File: config.mk
export PLATFORM = asap7
export DESIGN_NAME = fetch_unit
export DESIGN_NICKNAME = d
export VERILOG_FILES = /design/src/rtl/fetch_unit.sv
export SDC_FILE = /design/constraint.sdc
export NUM_CORES = 1
export LEC_CHECK = 0
export BUFFER_PORTS_ARGS = -buffer_cell BUFx3_ASAP7_75t_R
export CAP_MARGIN = 20
export CORE_MARGIN = 2
export CORE_UTILIZATION = 48
export CORNER = BC
export CTS_BUF_LIST = BUFx8_ASAP7_75t_R
export CTS_CLUSTER_DIAMETER = 25
export DETAILED_ROUTE_END_ITERATION = 8
export PLACE_DENSITY_LB_ADDON = 0.25
export SLEW_MARGIN = 20
export SYNTH_ARGS = -nofsm -noshare
export SYNTH_HDL_FRONTEND = slang
export SYNTH_SLANG_ARGS = --single-unit
File: constraint.sdc
# times in ps, capacitances in fF
create_clock -name clk -period 520 [get_ports clk]
set_clock_uncertainty 5 [all_clocks]
set_input_delay 26 -clock clk [delete_from_list [all_inputs] [get_ports clk]]
set_output_delay 26 -clock clk [all_outputs]
set_load 1 [all_outputs]
File: src/rtl/fetch_unit.sv
// PC/IR fetch stage with a variable-latency req/ack handshake to instruction memory.
// Optional macro FETCH_ALIGN_CHECK_EN: flag misaligned jr targets on align_err.
module fetch_unit #(
  parameter logic [31:0] RESET_PC = 32'h0000_0000,
  parameter logic [31:0] IR_RESET = 32'hFC00_0000
) (
  input  logic        clk,
  input  logic        rst,
  input  logic        pc_wre,
  input  logic [1:0]  pc_src,
  input  logic        ir_wre,
  input  logic [31:0] rs_data,
  output logic        imem_req,
  output logic [31:0] imem_addr,
  input  logic        imem_ack,
  input  logic [31:0] imem_rdata,
  output logic        fetch_ready,
  output logic [31:0] pc,
  output logic [31:0] pc_plus4,
  output logic [31:0] ir,
  output logic        proto_err,
  output logic        align_err
);

  typedef enum logic [1:0] {F_IDLE, F_REQ, F_VALID} state_t;

  state_t      state_q, state_d;
  logic [31:0] pc_q, pc_d;
  logic [31:0] ir_q, ir_d;
  logic [31:0] buf_q, buf_d;
  logic        boot_q, boot_d;
  logic        proto_err_q, proto_err_d;
  logic [31:0] pc_plus4_w;
  logic [31:0] imm_ext;
  logic [31:0] next_pc;
  logic        commit;

  assign pc_plus4_w = pc_q + 32'd4;
  assign imm_ext    = {{14{ir_q[15]}}, ir_q[15:0], 2'b00};

  always_comb begin
    next_pc = pc_plus4_w;
    case (pc_src)
      2'b00:   next_pc = pc_plus4_w;
      2'b01:   next_pc = pc_plus4_w + imm_ext;
      2'b10:   next_pc = rs_data & 32'hFFFF_FFFC;
      default: next_pc = {pc_plus4_w[31:28], ir_q[25:0], 2'b00};
    endcase
  end

  // A pc_wre only commits a new PC once the boot fetch has been consumed.
  assign commit = (state_q == F_IDLE) && pc_wre && !boot_q;

  always_comb begin
    state_d     = state_q;
    pc_d        = pc_q;
    ir_d        = ir_q;
    buf_d       = buf_q;
    boot_d      = boot_q;
    proto_err_d = proto_err_q;
    case (state_q)
      F_REQ: begin
        if (imem_ack) begin
          buf_d   = imem_rdata;
          state_d = F_VALID;
        end
      end
      F_VALID: begin
        if (ir_wre) begin
          ir_d    = buf_q;
          state_d = F_IDLE;
        end
      end
      default: begin
        if (pc_wre) begin
          if (boot_q) boot_d = 1'b0;
          else        pc_d   = next_pc;
          state_d = F_REQ;
        end
      end
    endcase
    if ((pc_wre && state_q != F_IDLE) || (ir_wre && state_q != F_VALID))
      proto_err_d = 1'b1;
  end

  always_ff @(posedge clk) begin
    if (rst) begin
      state_q     <= F_REQ;
      pc_q        <= RESET_PC;
      ir_q        <= IR_RESET;
      buf_q       <= 32'd0;
      boot_q      <= 1'b1;
      proto_err_q <= 1'b0;
    end else begin
      state_q     <= state_d;
      pc_q        <= pc_d;
      ir_q        <= ir_d;
      buf_q       <= buf_d;
      boot_q      <= boot_d;
      proto_err_q <= proto_err_d;
    end
  end

`ifdef FETCH_ALIGN_CHECK_EN
  logic align_err_q, align_err_d;

  always_comb begin
    align_err_d = align_err_q;
    if (commit && pc_src == 2'b10 && rs_data[1:0] != 2'b00)
      align_err_d = 1'b1;
  end

  always_ff @(posedge clk) begin
    if (rst) align_err_q <= 1'b0;
    else     align_err_q <= align_err_d;
  end

  assign align_err = align_err_q;
`else
  logic unused_commit;
  assign unused_commit = commit;
  assign align_err     = 1'b0;
`endif

  assign imem_req    = (state_q == F_REQ);
  assign imem_addr   = pc_q;
  assign fetch_ready = (state_q == F_VALID);
  assign pc          = pc_q;
  assign pc_plus4    = pc_plus4_w;
  assign ir          = ir_q;
  assign proto_err   = proto_err_q;

endmodule

File: asap7_excerpts/config.mk
# From asap7/config.mk (excerpt)
# A value set with ?= is a default, which the design's own settings replace.
export DONT_USE_CELLS          = *x1p*_ASAP7* *xp*_ASAP7*
export DONT_USE_CELLS          += SDF* ICG*
export PLACE_DENSITY ?= 0.60
export MIN_ROUTING_LAYER       ?= M2
export MIN_CLK_ROUTING_LAYER   ?= M4
export MAX_ROUTING_LAYER       ?= M7
File: asap7_excerpts/tech.lef
# From asap7/lef/asap7_tech_1x_201209.lef (excerpt)
LAYER M2
  TYPE ROUTING ;
  DIRECTION HORIZONTAL ;
  WIDTH 0.018 ;
  PITCH 0.045 0.036 ;
END M2
LAYER M3
  TYPE ROUTING ;
  DIRECTION VERTICAL ;
  PITCH 0.036 ;
  WIDTH 0.018 ;
END M3
LAYER M4
  TYPE ROUTING ;
  DIRECTION HORIZONTAL ;
  PITCH 0.048 ;
  WIDTH 0.024 ;
END M4
LAYER M5
  TYPE ROUTING ;
  DIRECTION VERTICAL ;
  PITCH 0.048 ;
  WIDTH 0.024 ;
END M5
LAYER M6
  TYPE ROUTING ;
  DIRECTION HORIZONTAL ;
  PITCH 0.064 ;
  WIDTH 0.032 ;
END M6
LAYER M7
  TYPE ROUTING ;
  DIRECTION VERTICAL ;
  PITCH 0.064 ;
  WIDTH 0.032 ;
  TYPE ROUTING ;
  DIRECTION VERTICAL ;
END M7
# From asap7/lef/asap7sc7p5t_28_R_1x_220121a.lef (excerpt)
SITE asap7sc7p5t
  CLASS CORE ;
  SIZE 0.054 BY 0.270 ;
END asap7sc7p5t
File: asap7_excerpts/setRC.tcl
# From asap7/setRC.tcl (excerpt)
# kohm/um and fF/um, for estimates until the routed wires are extracted.
set_layer_rc -layer M2 -resistance 4.62311E-02 -capacitance 1.84542E-01
set_layer_rc -layer M3 -resistance 3.63251E-02 -capacitance 1.53955E-01
set_layer_rc -layer M4 -resistance 2.03083E-02 -capacitance 1.89434E-01
set_layer_rc -layer M5 -resistance 1.93005E-02 -capacitance 1.71593E-01
set_layer_rc -layer M6 -resistance 1.18619E-02 -capacitance 1.76146E-01
set_layer_rc -layer M7 -resistance 1.25311E-02 -capacitance 1.47030E-01
set_wire_rc -signal -resistance 3.23151E-02 -capacitance 1.73323E-01
set_wire_rc -clock -resistance 5.13971E-02 -capacitance 1.44549E-01
File: asap7_excerpts/cells.lib
/* Parts of the Liberty data used for synthesis and timing (excerpt, values as in the source).
   Cells: for some kinds of gate, the type with the most instances after synthesis of run 1. It also
   covers part of the worst setup path after synthesis of run 1. Delay tables are given for some
   arcs of that path, cut to the rows and columns near its slews and loads. Of an arc's conditions,
   only those that set its delay on the path are kept. All files have the units and conditions of
   the first. Other cells, attributes and tables are omitted. */
/* asap7/lib/NLDM/asap7sc7p5t_AO_RVT_FF_nldm_211120.lib.gz */
library (asap7sc7p5t_AO_RVT_FF_nldm_211120) {
  delay_model : table_lookup;
  capacitive_load_unit (1,ff);
  leakage_power_unit : "1pW";
  time_unit : "1ps";
  voltage_unit : "1V";
  nom_temperature : 0;
  nom_voltage : 0.77;
  operating_conditions (PVT_0P77V_0C) {
    process : 1;
    temperature : 0;
    voltage : 0.77;
  }
  lu_table_template (delay_template_7x7_x1) {
    variable_1 : input_net_transition;
    variable_2 : total_output_net_capacitance;
  }
  cell (AO21x1_ASAP7_75t_R) {
    area : 0.08748;
    pin (Y) {
      direction : output;
      function : "(A1 * A2) + (B)";
      timing () {
        related_pin : "B";
        timing_sense : positive_unate;
        timing_type : combinational;
        when : "(!A1 * A2)";
        cell_fall (delay_template_7x7_x1) {
          index_1 ("10, 20");
          index_2 ("0.72, 1.44, 2.88");
          values ( \
            "16.1007, 18.2854, 22.0666", \
            "18.1893, 20.3957, 24.1997" \
          );
        }
      }
    }
    pin (A1) {
      direction : input;
      capacitance : 0.620008;
    }
    pin (A2) {
      direction : input;
      capacitance : 0.634173;
    }
    pin (B) {
      direction : input;
      capacitance : 0.634463;
    }
  }
}
/* asap7/lib/NLDM/asap7sc7p5t_INVBUF_RVT_FF_nldm_220122.lib.gz */
library (asap7sc7p5t_INVBUF_RVT_FF_nldm_211120) {
  lu_table_template (delay_template_7x7_x1) {
    variable_1 : input_net_transition;
    variable_2 : total_output_net_capacitance;
  }
  cell (BUFx2_ASAP7_75t_R) {
    area : 0.0729;
    leakage_power () {
      value : 86.9786;
    }
    pin (Y) {
      direction : output;
      function : "A";
    }
    pin (A) {
      direction : input;
      capacitance : 0.577042;
    }
  }
  cell (BUFx3_ASAP7_75t_R) {
    area : 0.08748;
    pin (Y) {
      direction : output;
      function : "A";
      timing () {
        related_pin : "A";
        timing_sense : positive_unate;
        timing_type : combinational;
        cell_fall (delay_template_7x7_x1) {
          index_1 ("5, 10");
          index_2 ("5.76, 11.52, 23.04");
          values ( \
            "16.5021, 21.2998, 30.376", \
            "18.1104, 22.91, 31.9999" \
          );
        }
      }
    }
    pin (A) {
      direction : input;
      capacitance : 0.693513;
    }
  }
  cell (INVx1_ASAP7_75t_R) {
    area : 0.04374;
    leakage_power () {
      value : 32.6162;
    }
    pin (Y) {
      direction : output;
      function : "!A";
    }
    pin (A) {
      direction : input;
      capacitance : 0.683716;
    }
  }
}
/* asap7/lib/NLDM/asap7sc7p5t_OA_RVT_FF_nldm_211120.lib.gz */
library (asap7sc7p5t_OA_RVT_FF_nldm_211120) {
  lu_table_template (delay_template_7x7_x1) {
    variable_1 : input_net_transition;
    variable_2 : total_output_net_capacitance;
  }
  cell (OA21x2_ASAP7_75t_R) {
    area : 0.10206;
    pin (Y) {
      direction : output;
      function : "(A1 * B) + (A2 * B)";
      timing () {
        related_pin : "A2";
        timing_sense : positive_unate;
        timing_type : combinational;
        cell_fall (delay_template_7x7_x1) {
          index_1 ("5, 10");
          index_2 ("2.88, 5.76, 11.52");
          values ( \
            "19.3758, 23.4994, 30.7403", \
            "20.7219, 24.8418, 32.0861" \
          );
        }
      }
    }
    pin (A1) {
      direction : input;
      capacitance : 0.618357;
    }
    pin (A2) {
      direction : input;
      capacitance : 0.64849;
    }
    pin (B) {
      direction : input;
      capacitance : 0.636321;
    }
  }
}
/* asap7/lib/NLDM/asap7sc7p5t_SIMPLE_RVT_FF_nldm_211120.lib.gz */
library (asap7sc7p5t_SIMPLE_RVT_FF_nldm_250407) {
  lu_table_template (delay_template_7x7) {
    variable_1 : input_net_transition;
    variable_2 : total_output_net_capacitance;
  }
  cell (NAND2x1_ASAP7_75t_R) {
    area : 0.08748;
    cell_leakage_power : 73.0228;
    leakage_power () {
      value : 73.0228;
    }
    pin (Y) {
      direction : output;
      function : "(!A) + (!B)";
    }
    pin (A) {
      direction : input;
      capacitance : 1.07898;
    }
    pin (B) {
      direction : input;
      capacitance : 1.08055;
    }
  }
  cell (OR3x2_ASAP7_75t_R) {
    area : 0.10206;
    pin (Y) {
      direction : output;
      function : "(A) + (B) + (C)";
      timing () {
        related_pin : "B";
        timing_sense : positive_unate;
        timing_type : combinational;
        cell_rise (delay_template_7x7) {
          index_1 ("5, 10");
          index_2 ("1.44, 2.88, 5.76");
          values ( \
            "12.0318, 14.27, 18.304", \
            "13.5939, 15.8277, 19.8661" \
          );
        }
      }
    }
    pin (A) {
      direction : input;
      capacitance : 0.654571;
    }
    pin (B) {
      direction : input;
      capacitance : 0.613134;
    }
    pin (C) {
      direction : input;
      capacitance : 0.643408;
    }
  }
  cell (XNOR2x2_ASAP7_75t_R) {
    area : 0.16038;
    pin (Y) {
      direction : output;
      function : "(A * B) + (!A * !B)";
      timing () {
        related_pin : "B";
        timing_sense : non_unate;
        timing_type : combinational;
        cell_rise (delay_template_7x7) {
          index_1 ("10, 20, 40");
          index_2 ("1.44, 2.88, 5.76");
          values ( \
            "21.748, 24.0141, 28.081", \
            "24.3823, 26.647, 30.717", \
            "27.984, 30.251, 34.3231" \
          );
        }
      }
    }
    pin (A) {
      direction : input;
      capacitance : 1.08224;
    }
    pin (B) {
      direction : input;
      capacitance : 1.01434;
    }
  }
}
/* asap7/lib/NLDM/asap7sc7p5t_SEQ_RVT_FF_nldm_220123.lib */
library (asap7sc7p5t_SEQ_RVT_FF_nldm_220123) {
  cell (DFFHQNx1_ASAP7_75t_R) {
    area : 0.2916;
    leakage_power () {
      value : 150.698;
    }
    pin (QN) {
      direction : output;
      function : "IQN";
    }
    pin (CLK) {
      direction : input;
      capacitance : 0.52201;
    }
    pin (D) {
      direction : input;
      capacitance : 0.62135;
    }
    ff (IQN,IQNN) {
      clocked_on : "CLK";
      next_state : "!D";
    }
  }
}
# Cells and area after synthesis of run 1, for the excerpt's cell types

Cells by type:

| cell type        | number | area of all instances (um^2) |
|---|---|---|
| NAND2x1          | 104    | 9.098 |
| BUFx2            | 104    | 7.582 |
| INVx1            | 100    | 4.374 |
| DFFHQNx1         | 98     | 28.577 |
| AO21x1           | 86     | 7.523 |
| XNOR2x2          | 55     | 8.821 |
| OA21x2           | 49     | 5.001 |
| OR3x2            | 2      | 0.204 |
| BUFx3            | 2      | 0.175 |
| other types (37) | 446    | 50.943 |
| total            | 1046   | 122.297 |

# Slew, load and delay along the worst setup path after synthesis of run 1

No wires, ideal clock.

Kind: flip-flop to flip-flop
Launch clock arrival: 0.0 ps

Arc by arc:

| cell type | arc       | transitions  | input transition (ps) | load capacitance (fF) | cell delay (ps) |
|---|---|---|---|---|---|
| DFFHQNx1  | CLK -> QN | rise -> fall | 0.0                   | 1.33                  | 33.7 |
| BUFx6f    | A -> Y    | fall -> fall | 16.7                  | 6.29                  | 17.3 |
| OR5x1     | E -> Y    | fall -> fall | 9.0                   | 3.48                  | 42.3 |
| OR4x1     | C -> Y    | fall -> fall | 25.5                  | 0.69                  | 28.4 |
| BUFx3     | A -> Y    | fall -> fall | 9.9                   | 6.12                  | 18.4 |
| OR4x1     | B -> Y    | fall -> fall | 13.3                  | 4.45                  | 37.3 |
| OR5x1     | E -> Y    | fall -> fall | 28.1                  | 1.49                  | 38.1 |
| XNOR2x2   | B -> Y    | fall -> rise | 15.9                  | 4.48                  | 27.8 |
| INVx2     | A -> Y    | rise -> fall | 18.0                  | 4.10                  | 11.2 |
| OR4x1     | C -> Y    | fall -> fall | 14.0                  | 0.65                  | 26.3 |
| OA21x2    | A2 -> Y   | fall -> fall | 9.6                   | 3.26                  | 21.1 |
| AO21x1    | B -> Y    | fall -> fall | 12.6                  | 1.23                  | 18.2 |
| OAI22x1   | B2 -> Y   | fall -> rise | 9.6                   | 1.66                  | 12.9 |
| AND4x1    | C -> Y    | rise -> rise | 20.2                  | 0.60                  | 23.0 |
| OR3x2     | B -> Y    | rise -> rise | 9.8                   | 0.62                  | 12.3 |

Arrival: 368.2 ps
Required time: 500.1 ps
Setup slack: 131.9 ps

==> metrics.yaml, run 1 <==
status: "complete, no violations"
grt-ovfl-total: 0
area_growth_pct: 14.5
yosysWarnings: 1
start_util_pct: 49.2
port_buffers: 193
routed_via_density: 7.94
worstSetupPathType: "register to register"
num_vias: 10400
crit_family: "simple AND/OR/NAND/NOR gates"
finalMaxSlewViolations: 0
crit_chain: "OR4x1 -> OR4x1 -> OR4x1 -> OR5x1 -> XNOR2x2 -> INVx2 -> OR4x1 -> OA21x2 -> AO21x1 -> OAI22x1 -> AND4x1 -> OR3x2"
worstSkewPairLatency_ps: 45
gp_congestion: 0.595
finalCriticalPeriod_ps: 433
min_path_type: "input pin to register"
hold_viol_final: 0
ys_seq_area_share_pct: 23.4
wl_um: 3430
async_reset_ff_share_pct: 0
cp-start-kind: "register"
first_pass_iters: 4
dp_hpwl_um: 2570
fp-row-count: 58
end_kind: "register"
grt_max_degree: 67
h-tree-depth: 3
slew_headroom_pct: 27.7
die-area_um2: 398
slowest_delay_ps: 61
fin_crit_sh_pct: 83.3
cp_common_cell: "OR4x1"
diodes: 0
path_clk_slew_ps: 17
ys.flop_type: "DFFHQNx1"
wire_per_inst_um: 2.64
grt_use_total_pct: 9.89
tritoncts: "done"
drt.antenna.violating_nets: 0
r2r_setup_slack_ps: 87
cts_num_sinks: 98
grt_pass1_wl_um: 5150
worst_pin_slew_ps: 231
setup_tns_ps: 0
crit_fanout: 10
p_leak_nw: 101
nNetsFinal: 1254
fin_util_pct: 56.3
core_um2: 249
synth-seq-cells: 98
die_w_um: 20.0
netlist_instances: 1046
max_freq_mhz: 2310
cts_buffer_depth: 2
die_h_um: 20.0
drt_iter0_markers: 241
cp.required_ps: 550
cap_viol_max_count: 0
post_cts_resized: 0
cp.arrival_ps: 463
clock-root-buffer: "BUFx8"
final-setup-viol-count: 0
dp_cells: 1255
p_per_area_nw_per_um2: 5050
vdd_drop_max_uv: 2470
path_buf_inv: 1
rsz0062_at_grt: "false"
synth.distinct_cells: 46
final_cells: 1303
netlist_area_um2: 122
syn-mean-instance-area_um2: 0.117
drive_gt1_share_pct: 47.1
cp_slowest_cell: "DFFHQNx1"
grt_pass1_vias: 9075
cts_buffers: 9
drcViolationCount: 0
ios: 203
## registers in the layout (all words and copies together), names as in the netlist
| register | cells |
|---|---|
| state_q | 2 |
| buf_q | 32 |
| boot_q | 1 |
| proto_err | 1 |
| ir | 32 |
| imem_addr | 30 |
## power by group
group | switching, mW | internal, mW
registers | 0.0184 | 0.307
logic | 0.0805 | 0.0925
clock network | 0.120 | 0.0895
## cells by family (layout without fill, tap and decap cells)
logic type | after synthesis | after routing | share of synthesized area, %
other | 1 | 7 | 0.0358
XOR/XNOR | 63 | 63 | 8.27
flip-flops | 98 | 98 | 23.4
buffers and inverters | 217 | 352 | 10.8
AND/OR/NAND/NOR | 344 | 344 | 26.1
adder cells (fa/ha/maj) | 5 | 5 | 0.596
AO/OA/AOI/OAI | 318 | 318 | 30.8
## Yosys cell counts, types with 3 or more instances
cell,number,area [um2]
BUFx2,104,7.58
OR2x2,21,1.84
INVx2,5,0.292
NAND2x1,104,9.10
AO32x1,4,0.467
AOI211x1,10,1.75
NOR2x1,29,2.54
OR3x1,51,4.46
BUFx6f,3,0.437
NOR3x1,10,1.60
DFFHQNx1,98,28.6
AO221x1,20,2.92
AND2x2,54,4.72
AND5x1,8,0.933
AOI21x1,14,1.63
MAJx2,4,0.525
AO31x2,5,1.17
OA21x2,49,5.00
XOR2x2,7,1.12
AND4x1,11,1.12
BUFx4f,3,0.350
OA211x2,88,10.3
AND3x1,27,2.36
INVx1,100,4.37
OR4x1,21,2.14
XNOR2x2,55,8.82
NAND3x1,4,0.642
AO21x1,86,7.52
AO211x2,3,0.700
OAI22x1,3,0.437
OAI21x1,13,1.52
OA31x2,10,2.19
## cell type report
| cell class | instances | area [um2] |
|---|---|---|
| fillers | 1376 | 109 |
| multi-input cells | 730 | 80.5 |
| flip-flops and latches | 98 | 28.6 |
| repair buffers | 231 | 19.7 |
| inverters | 105 | 4.67 |
| well taps | 116 | 3.38 |
| clock buffers | 9 | 1.57 |
| clock inverters | 7 | 1.30 |
| tie cells | 7 | 0.306 |
## repair_timing
action	4_1_cts	5_1_grt
endpoints found under the hold margin	32	0
setup buffers	0	0
hold buffers	32	0
## path summary, 6_finish.rpt
path | start | to | cells past startpoint
setup reg to reg | imem_addr[8] | imem_addr[30] | 12
hold / removal | pc_wre | state_q[0] | 3
hold reg to reg | buf_q[31] | ir[31] | 2
setup / recovery | imem_addr[8] | imem_addr[30] | 12
## metal layers
layer  vias to the layer above  wire [um]  GRT usage [%]
M7                           -          0              0
M6                           0          0              0
M5                           0        150           2.80
M4                         148        433           4.37
M3                         749       1530           18.2
M2                        5571       1320           23.0
M1                        3883          -              -
## stage by stage
stage	power [mW]	hold slack, ps	setup WS [ps]	area (um2)
6_report	0.708	4.96	87.0	140
5_1_grt	0.726	3.37	77.3	140
4_1_cts	0.709	2.83	89.4	140
3_5_place_dp	0.502	42.7	87.5	135
3_3_place_gp	0.502	42.6	89.3	135
2_1_floorplan	0.460	32.1	132	123
## layout by cell type (no fill, tap or decap), drive strengths merged, types with 5 or more instances in the layout
cell type	instances
AND2	54
AND3	27
AND4	11
AND5	8
AO21	86
AO221	20
AO31	5
AOI21	14
AOI211	10
BUF	240
DFFHQN	98
INV	109
NAND2	104
NOR2	29
NOR3	10
OA21	49
OA211	88
OA31	10
OAI21	13
OR2	21
OR3	53
OR4	21
TIELO	7
XNOR2	56
XOR2	7
## worst reg2reg max path: cells and delay by family (launching register included)
| kind | cells | stage delay [ps] |
|---|---|---|
| AOI/OAI and AO/OA | 3 | 57 |
| xor gates and xnor gates | 1 | 30 |
| buffers and inverters | 1 | 13 |
| DFF | 1 | 61 |
| and+or+nand+nor | 7 | 260 |
Power figures use the tool's default switching activity.
==> run 2: changes to the inputs <==
- clock period: 520 -> 395 ps (I/O delays scaled with it)
==> metrics.yaml, run 2 (synthesis gave the netlist of run 1 again) <==
status: "complete, no violations"
layout_commonest_cell: "BUFx3"
power_switching_uw: 292
cp.arrival_ps: 412
crit_chain: "OR5x1 -> OR4x1 -> OR4x1 -> OR5x1 -> XNOR2x2 -> INVx2 -> OR4x1 -> OA21x2 -> AO21x1 -> OAI22x1 -> AND4x1 -> OR3x2"
drcViolationCount: 0
power_frac_clock_pct: 30.1
first_pass_iters: 4
cp.required_ps: 426
drive_gt1_share_pct: 49.8
finalMaxSlewViolations: 0
grt_pass1_wl_um: 5180
crit_fanout: 6
wl_um: 3450
nNetsFinal: 1315
cts_buffers: 9
r2r_setup_slack_ps: 15
m2_length_um: 1300
routed-wl-m3_um: 1590
max_freq_mhz: 2630
dr_wl_m4_um: 426
core_um2: 249
start_util_pct: 49.2
min_path_type: "input pin to register"
wire_per_inst_um: 2.53
drt.antenna.violating_nets: 0
tritoncts: "done"
worst_pin_slew_ps: 128
slew_headroom_pct: 60.0
slowest_delay_ps: 43
drt_iter0_markers: 292
clock-root-buffer: "BUFx8"
swShare_pct: 30.6
cts_buffer_depth: 2
final-setup-viol-count: 0
die_h_um: 20.0
die-area_um2: 398
fin_total_pwr_uw: 953
crit_family: "simple AND/OR/NAND/NOR gates"
seqPwrFrac_pct: 44.6
intPower_uw: 661
h-tree-depth: 3
combPwrFrac_pct: 25.3
path_buf_inv: 1
cp_common_cell: "OR4x1"
cp_slowest_cell: "OR4x1"
path_clk_slew_ps: 17
hold_viol_final: 0
cp-start-kind: "register"
diodes: 0
grt_pass1_vias: 9217
rsz0062_at_grt: "false"
ios: 203
vdd_drop_max_uv: 2940
worstSkewPairLatency_ps: 45
gp_congestion: 0.601
layout_common_cells: "221 x BUFx3, 103 x NAND2x1, 100 x INVx1, 98 x DFFHQNx1, 88 x OA211x2"
area_growth_pct: 18.8
port_buffers: 193
end_kind: "register"
cap_viol_max_count: 0
fin_crit_sh_pct: 96.3
dp_hpwl_um: 2620
num_vias: 10500
p_per_area_nw_per_um2: 6560
fin_util_pct: 58.4
die_w_um: 20.0
cts_num_sinks: 98
routed_via_density: 7.71
grt_use_total_pct: 9.95
fp-row-count: 58
setup_tns_ps: 0
worstSetupPathType: "register to register"
grt-ovfl-total: 0
p_leak_nw: 107
grt_max_degree: 59
finalCriticalPeriod_ps: 380
[run 2: cell count changes in the layout (fill, tap and decap cells not counted)]
cell          previous run  this run
INVx4                    1         0
INVx3                    1         0
BUFx2                   32        66
NOR2x2                   0         1
BUFx6f                   0         5
BUFx3                  199       221
AND3x1                  26        25
NOR2x1                  29        28
CKINVDCx5p33             2         1
AND3x2                   1         2
BUFx8                    9        10
INVx2                    6         5
INVx5                    0         3
[run 2: timing repair]
action                     CTS  global route
setup endpoints to repair    0             1
hold endpoints to repair    39             2
setup buffers                0             1
gates resized for setup      0             2
hold buffers                64             2
[run 2: through the flow]
stage,hold slack (ps),instance area (um2),worst slack (ps),std cells
floorplan,25.8,123,6.89,1052
global placement,36.3,137,12.3,1281
detailed placement,36.4,137,9.87,1281
CTS,0.0142,145,11.7,1361
global route,0.723,145,5.41,1364
finish,2.60,145,14.7,1364
[run 2: metal layers]
layer  vias up  GRT usage [%]  part of all wire [%]
M1        4005              -                     -
M2        5628           22.4                    38
M3         741           19.3                    46
M4         139           4.09                    12
M5           0           2.68                   3.8
M6           0              0                     0
M7           -              0                     0
[run 2: area by class of cell]
class                           count  area, um2
Clock inverter                      6       1.06
Tap cell                          116       3.38
Timing Repair Buffer              292       24.9
Sequential cell                    98       28.6
Fill cell                        1338        103
Inverter                          105       4.67
Tie cell                            7      0.306
Multi-Input combinational cell    730       80.6
Clock buffer                       10       1.75
[run 2: worst paths after layout]
path | startpoint | end | cells after the start
worst max register to register | imem_addr[6] | imem_addr[30] | 12
worst max-delay path | imem_addr[6] | imem_addr[30] | 12
worst min register to register | buf_q[30] | ir[30] | 2
worst min-delay path | imem_rdata[15] | buf_q[15] | 3
[run 2: worst reg2reg max path, delay by kind of cell, from the launching register on]
kind / cells / stage delay, ps
AO/OA/AOI/OAI: 3 / 57
XOR/XNOR: 1 / 29
buffers and inverters: 1 / 13
flip-flops: 1 / 40
AND/OR/NAND/NOR: 7 / 230
[run 2: power groups by stage]
stage               combinational, mW  sequential (mW)  clock [mW]
floorplan                       0.171            0.434           0
global placement                0.224            0.438           0
detailed placement              0.225            0.438           0
CTS                             0.240            0.425       0.290
global route                    0.251            0.426       0.300
finish                          0.241            0.425       0.287
==> run 3: changes to the inputs <==
- clock period: 395 -> 320 ps (I/O delays scaled with it)
==> metrics.yaml, run 3 (synthesis gave the netlist of run 1 again) <==
critPathLaunch: "imem_addr[6]"
layout_commonest_cell: "BUFx3"
cts_buffer_depth: 2
drt_iter0_markers: 275
drive_gt1_share_pct: 56.3
r2r_end: "imem_addr[28]"
slowest_delay_ps: 42
worst_pin_slew_ps: 99.3
diodes: 0
grt_pass1_wl_um: 5560
slew_headroom_pct: 69.0
dr_wl_m4_um: 495
hold_viol_final: 0
violations: "setup timing"
p_leak_nw: 132
fin_total_pwr_mw: 1.20
routed-wl-m3_um: 1720
fin_area_um2: 162
core_um2: 249
combPwrFrac_pct: 28.0
start_util_pct: 49.2
die_w_um: 20.0
tritoncts: "done"
cp.required_ps: 352
fin_ws_ps: -38.4
whs_ps: 3.25
final-setup-viol-count: 29
die-area_um2: 398
gp_congestion: 0.618
num_vias: 11400
p_per_area_nw_per_um2: 7440
grt_max_degree: 43
cts_buffers: 9
clock-root-buffer: "BUFx8"
grt-ovfl-total: 0
intPower_uw: 830
path_clk_slew_ps: 18
die_h_um: 20.0
fin_crit_sh_pct: 112
path_buf_inv: 2
r2r_setup_slack_ps: -38
wire_per_inst_um: 2.43
wl_um: 3700
worstSkewPairLatency_ps: 45
cp.depth: 13
cp_slowest_cell: "OR4x2"
vdd_drop_max_uv: 4210
area_growth_pct: 32.1
crit_family: "simple AND/OR/NAND/NOR gates"
grt_use_total_pct: 10.6
finalCriticalPeriod_ps: 358
cp.arrival_ps: 390
status: "complete, but fails checks"
h-tree-depth: 3
power_frac_clock_pct: 28.6
dp_hpwl_um: 2840
worstReg2RegStart: "imem_addr[6]"
crit_chain: "OR5x1 -> OR4x2 -> OR4x2 -> OR5x1 -> XNOR2x2 -> INVx3 -> OR4x1 -> OA21x2 -> BUFx6f -> NOR3x1 -> AO21x1 -> XNOR2x1 -> AO22x2"
ios: 203
grt_pass1_vias: 10200
m2_length_um: 1340
first_pass_iters: 4
swShare_pct: 30.9
cap_viol_max_count: 0
fin_util_pct: 65.0
final_cells: 1522
cts_num_sinks: 98
cp-start-kind: "register"
dp_cells: 1418
power_switching_uw: 372
worstSetupPathType: "register to register"
end_kind: "register"
drt.antenna.violating_nets: 0
routed_via_density: 7.50
max_freq_mhz: 2790
rsz0062_at_grt: "true"
fp-row-count: 58
port_buffers: 193
seqPwrFrac_pct: 43.5
dpl-instance-area_um2: 150
min_path_type: "input pin to register"
finalMaxSlewViolations: 0
worstRegToRegCells: 13
layout_common_cells: "346 x BUFx3, 101 x NAND2x1, 98 x DFFHQNx1, 97 x INVx1, 88 x OA211x2"
crit_fanout: 7
nNetsFinal: 1473
endpoint: "imem_addr[28]"
drcViolationCount: 0
[run 3: timing repair]
item,in CTS,in global routing
endpoints found under the hold margin,45,0
gates cloned,0,0
setup buffers,17,7
pin swaps,72,34
endpoints found under the setup margin,31,32
hold buffers,67,0
resized for setup,32,14
[run 3: routing by layer]
| layer | vias to the layer above | part of all wire [%] | GRT usage (%) |
|---|---|---|---|
| M7 | - | 0 | 0 |
| M6 | 0 | 0 | 0 |
| M5 | 0 | 3.9 | 2.48 |
| M4 | 143 | 13 | 4.30 |
| M3 | 907 | 47 | 21.0 |
| M2 | 6050 | 36 | 24.0 |
| M1 | 4321 | - | - |
[run 3: worst min path at each step]
stage                        start          to  cells past startpoint
floorplan            imem_rdata[0]    buf_q[0]                      1
global placement    imem_rdata[16]   buf_q[16]                      2
detailed placement  imem_rdata[16]   buf_q[16]                      2
CTS                         ir_wre   proto_err                      4
global route                ir_wre   proto_err                      4
finish                         rst  state_q[1]                      3
[run 3: cell type report]
type	count	area (um2)
clock inverters	7	1.37
clock buffers	9	1.57
fillers	1348	87.1
flip-flops and latches	98	28.6
well taps	116	3.38
tie cells	7	0.306
repair buffers	450	40.5
inverters	105	4.72
multi-input cells	730	81.1
[run 3: worst min-delay path: stages]
cell and delay [ps]:
BUFx2 10, BUFx3 24, NOR2x1 14
[run 3: per-stage QoR]
stage | setup slack [ps] | setup TNS, ps
3_5_place_dp | -46.6 | -703
2_1_floorplan | -59.8 | -917
6_report | -38.4 | -673
5_1_grt | -45.0 | -871
4_1_cts | -35.4 | -601
3_3_place_gp | -39.7 | -611
[run 3: power by group through the flow]
stage / sequential (mW) / combinational [mW] / clock, mW
final: 0.522 / 0.336 / 0.343
after global routing: 0.524 / 0.349 / 0.359
after CTS: 0.523 / 0.332 / 0.347
after detailed placement: 0.539 / 0.308 / 0
after global placement: 0.538 / 0.307 / 0
after floorplan: 0.536 / 0.211 / 0
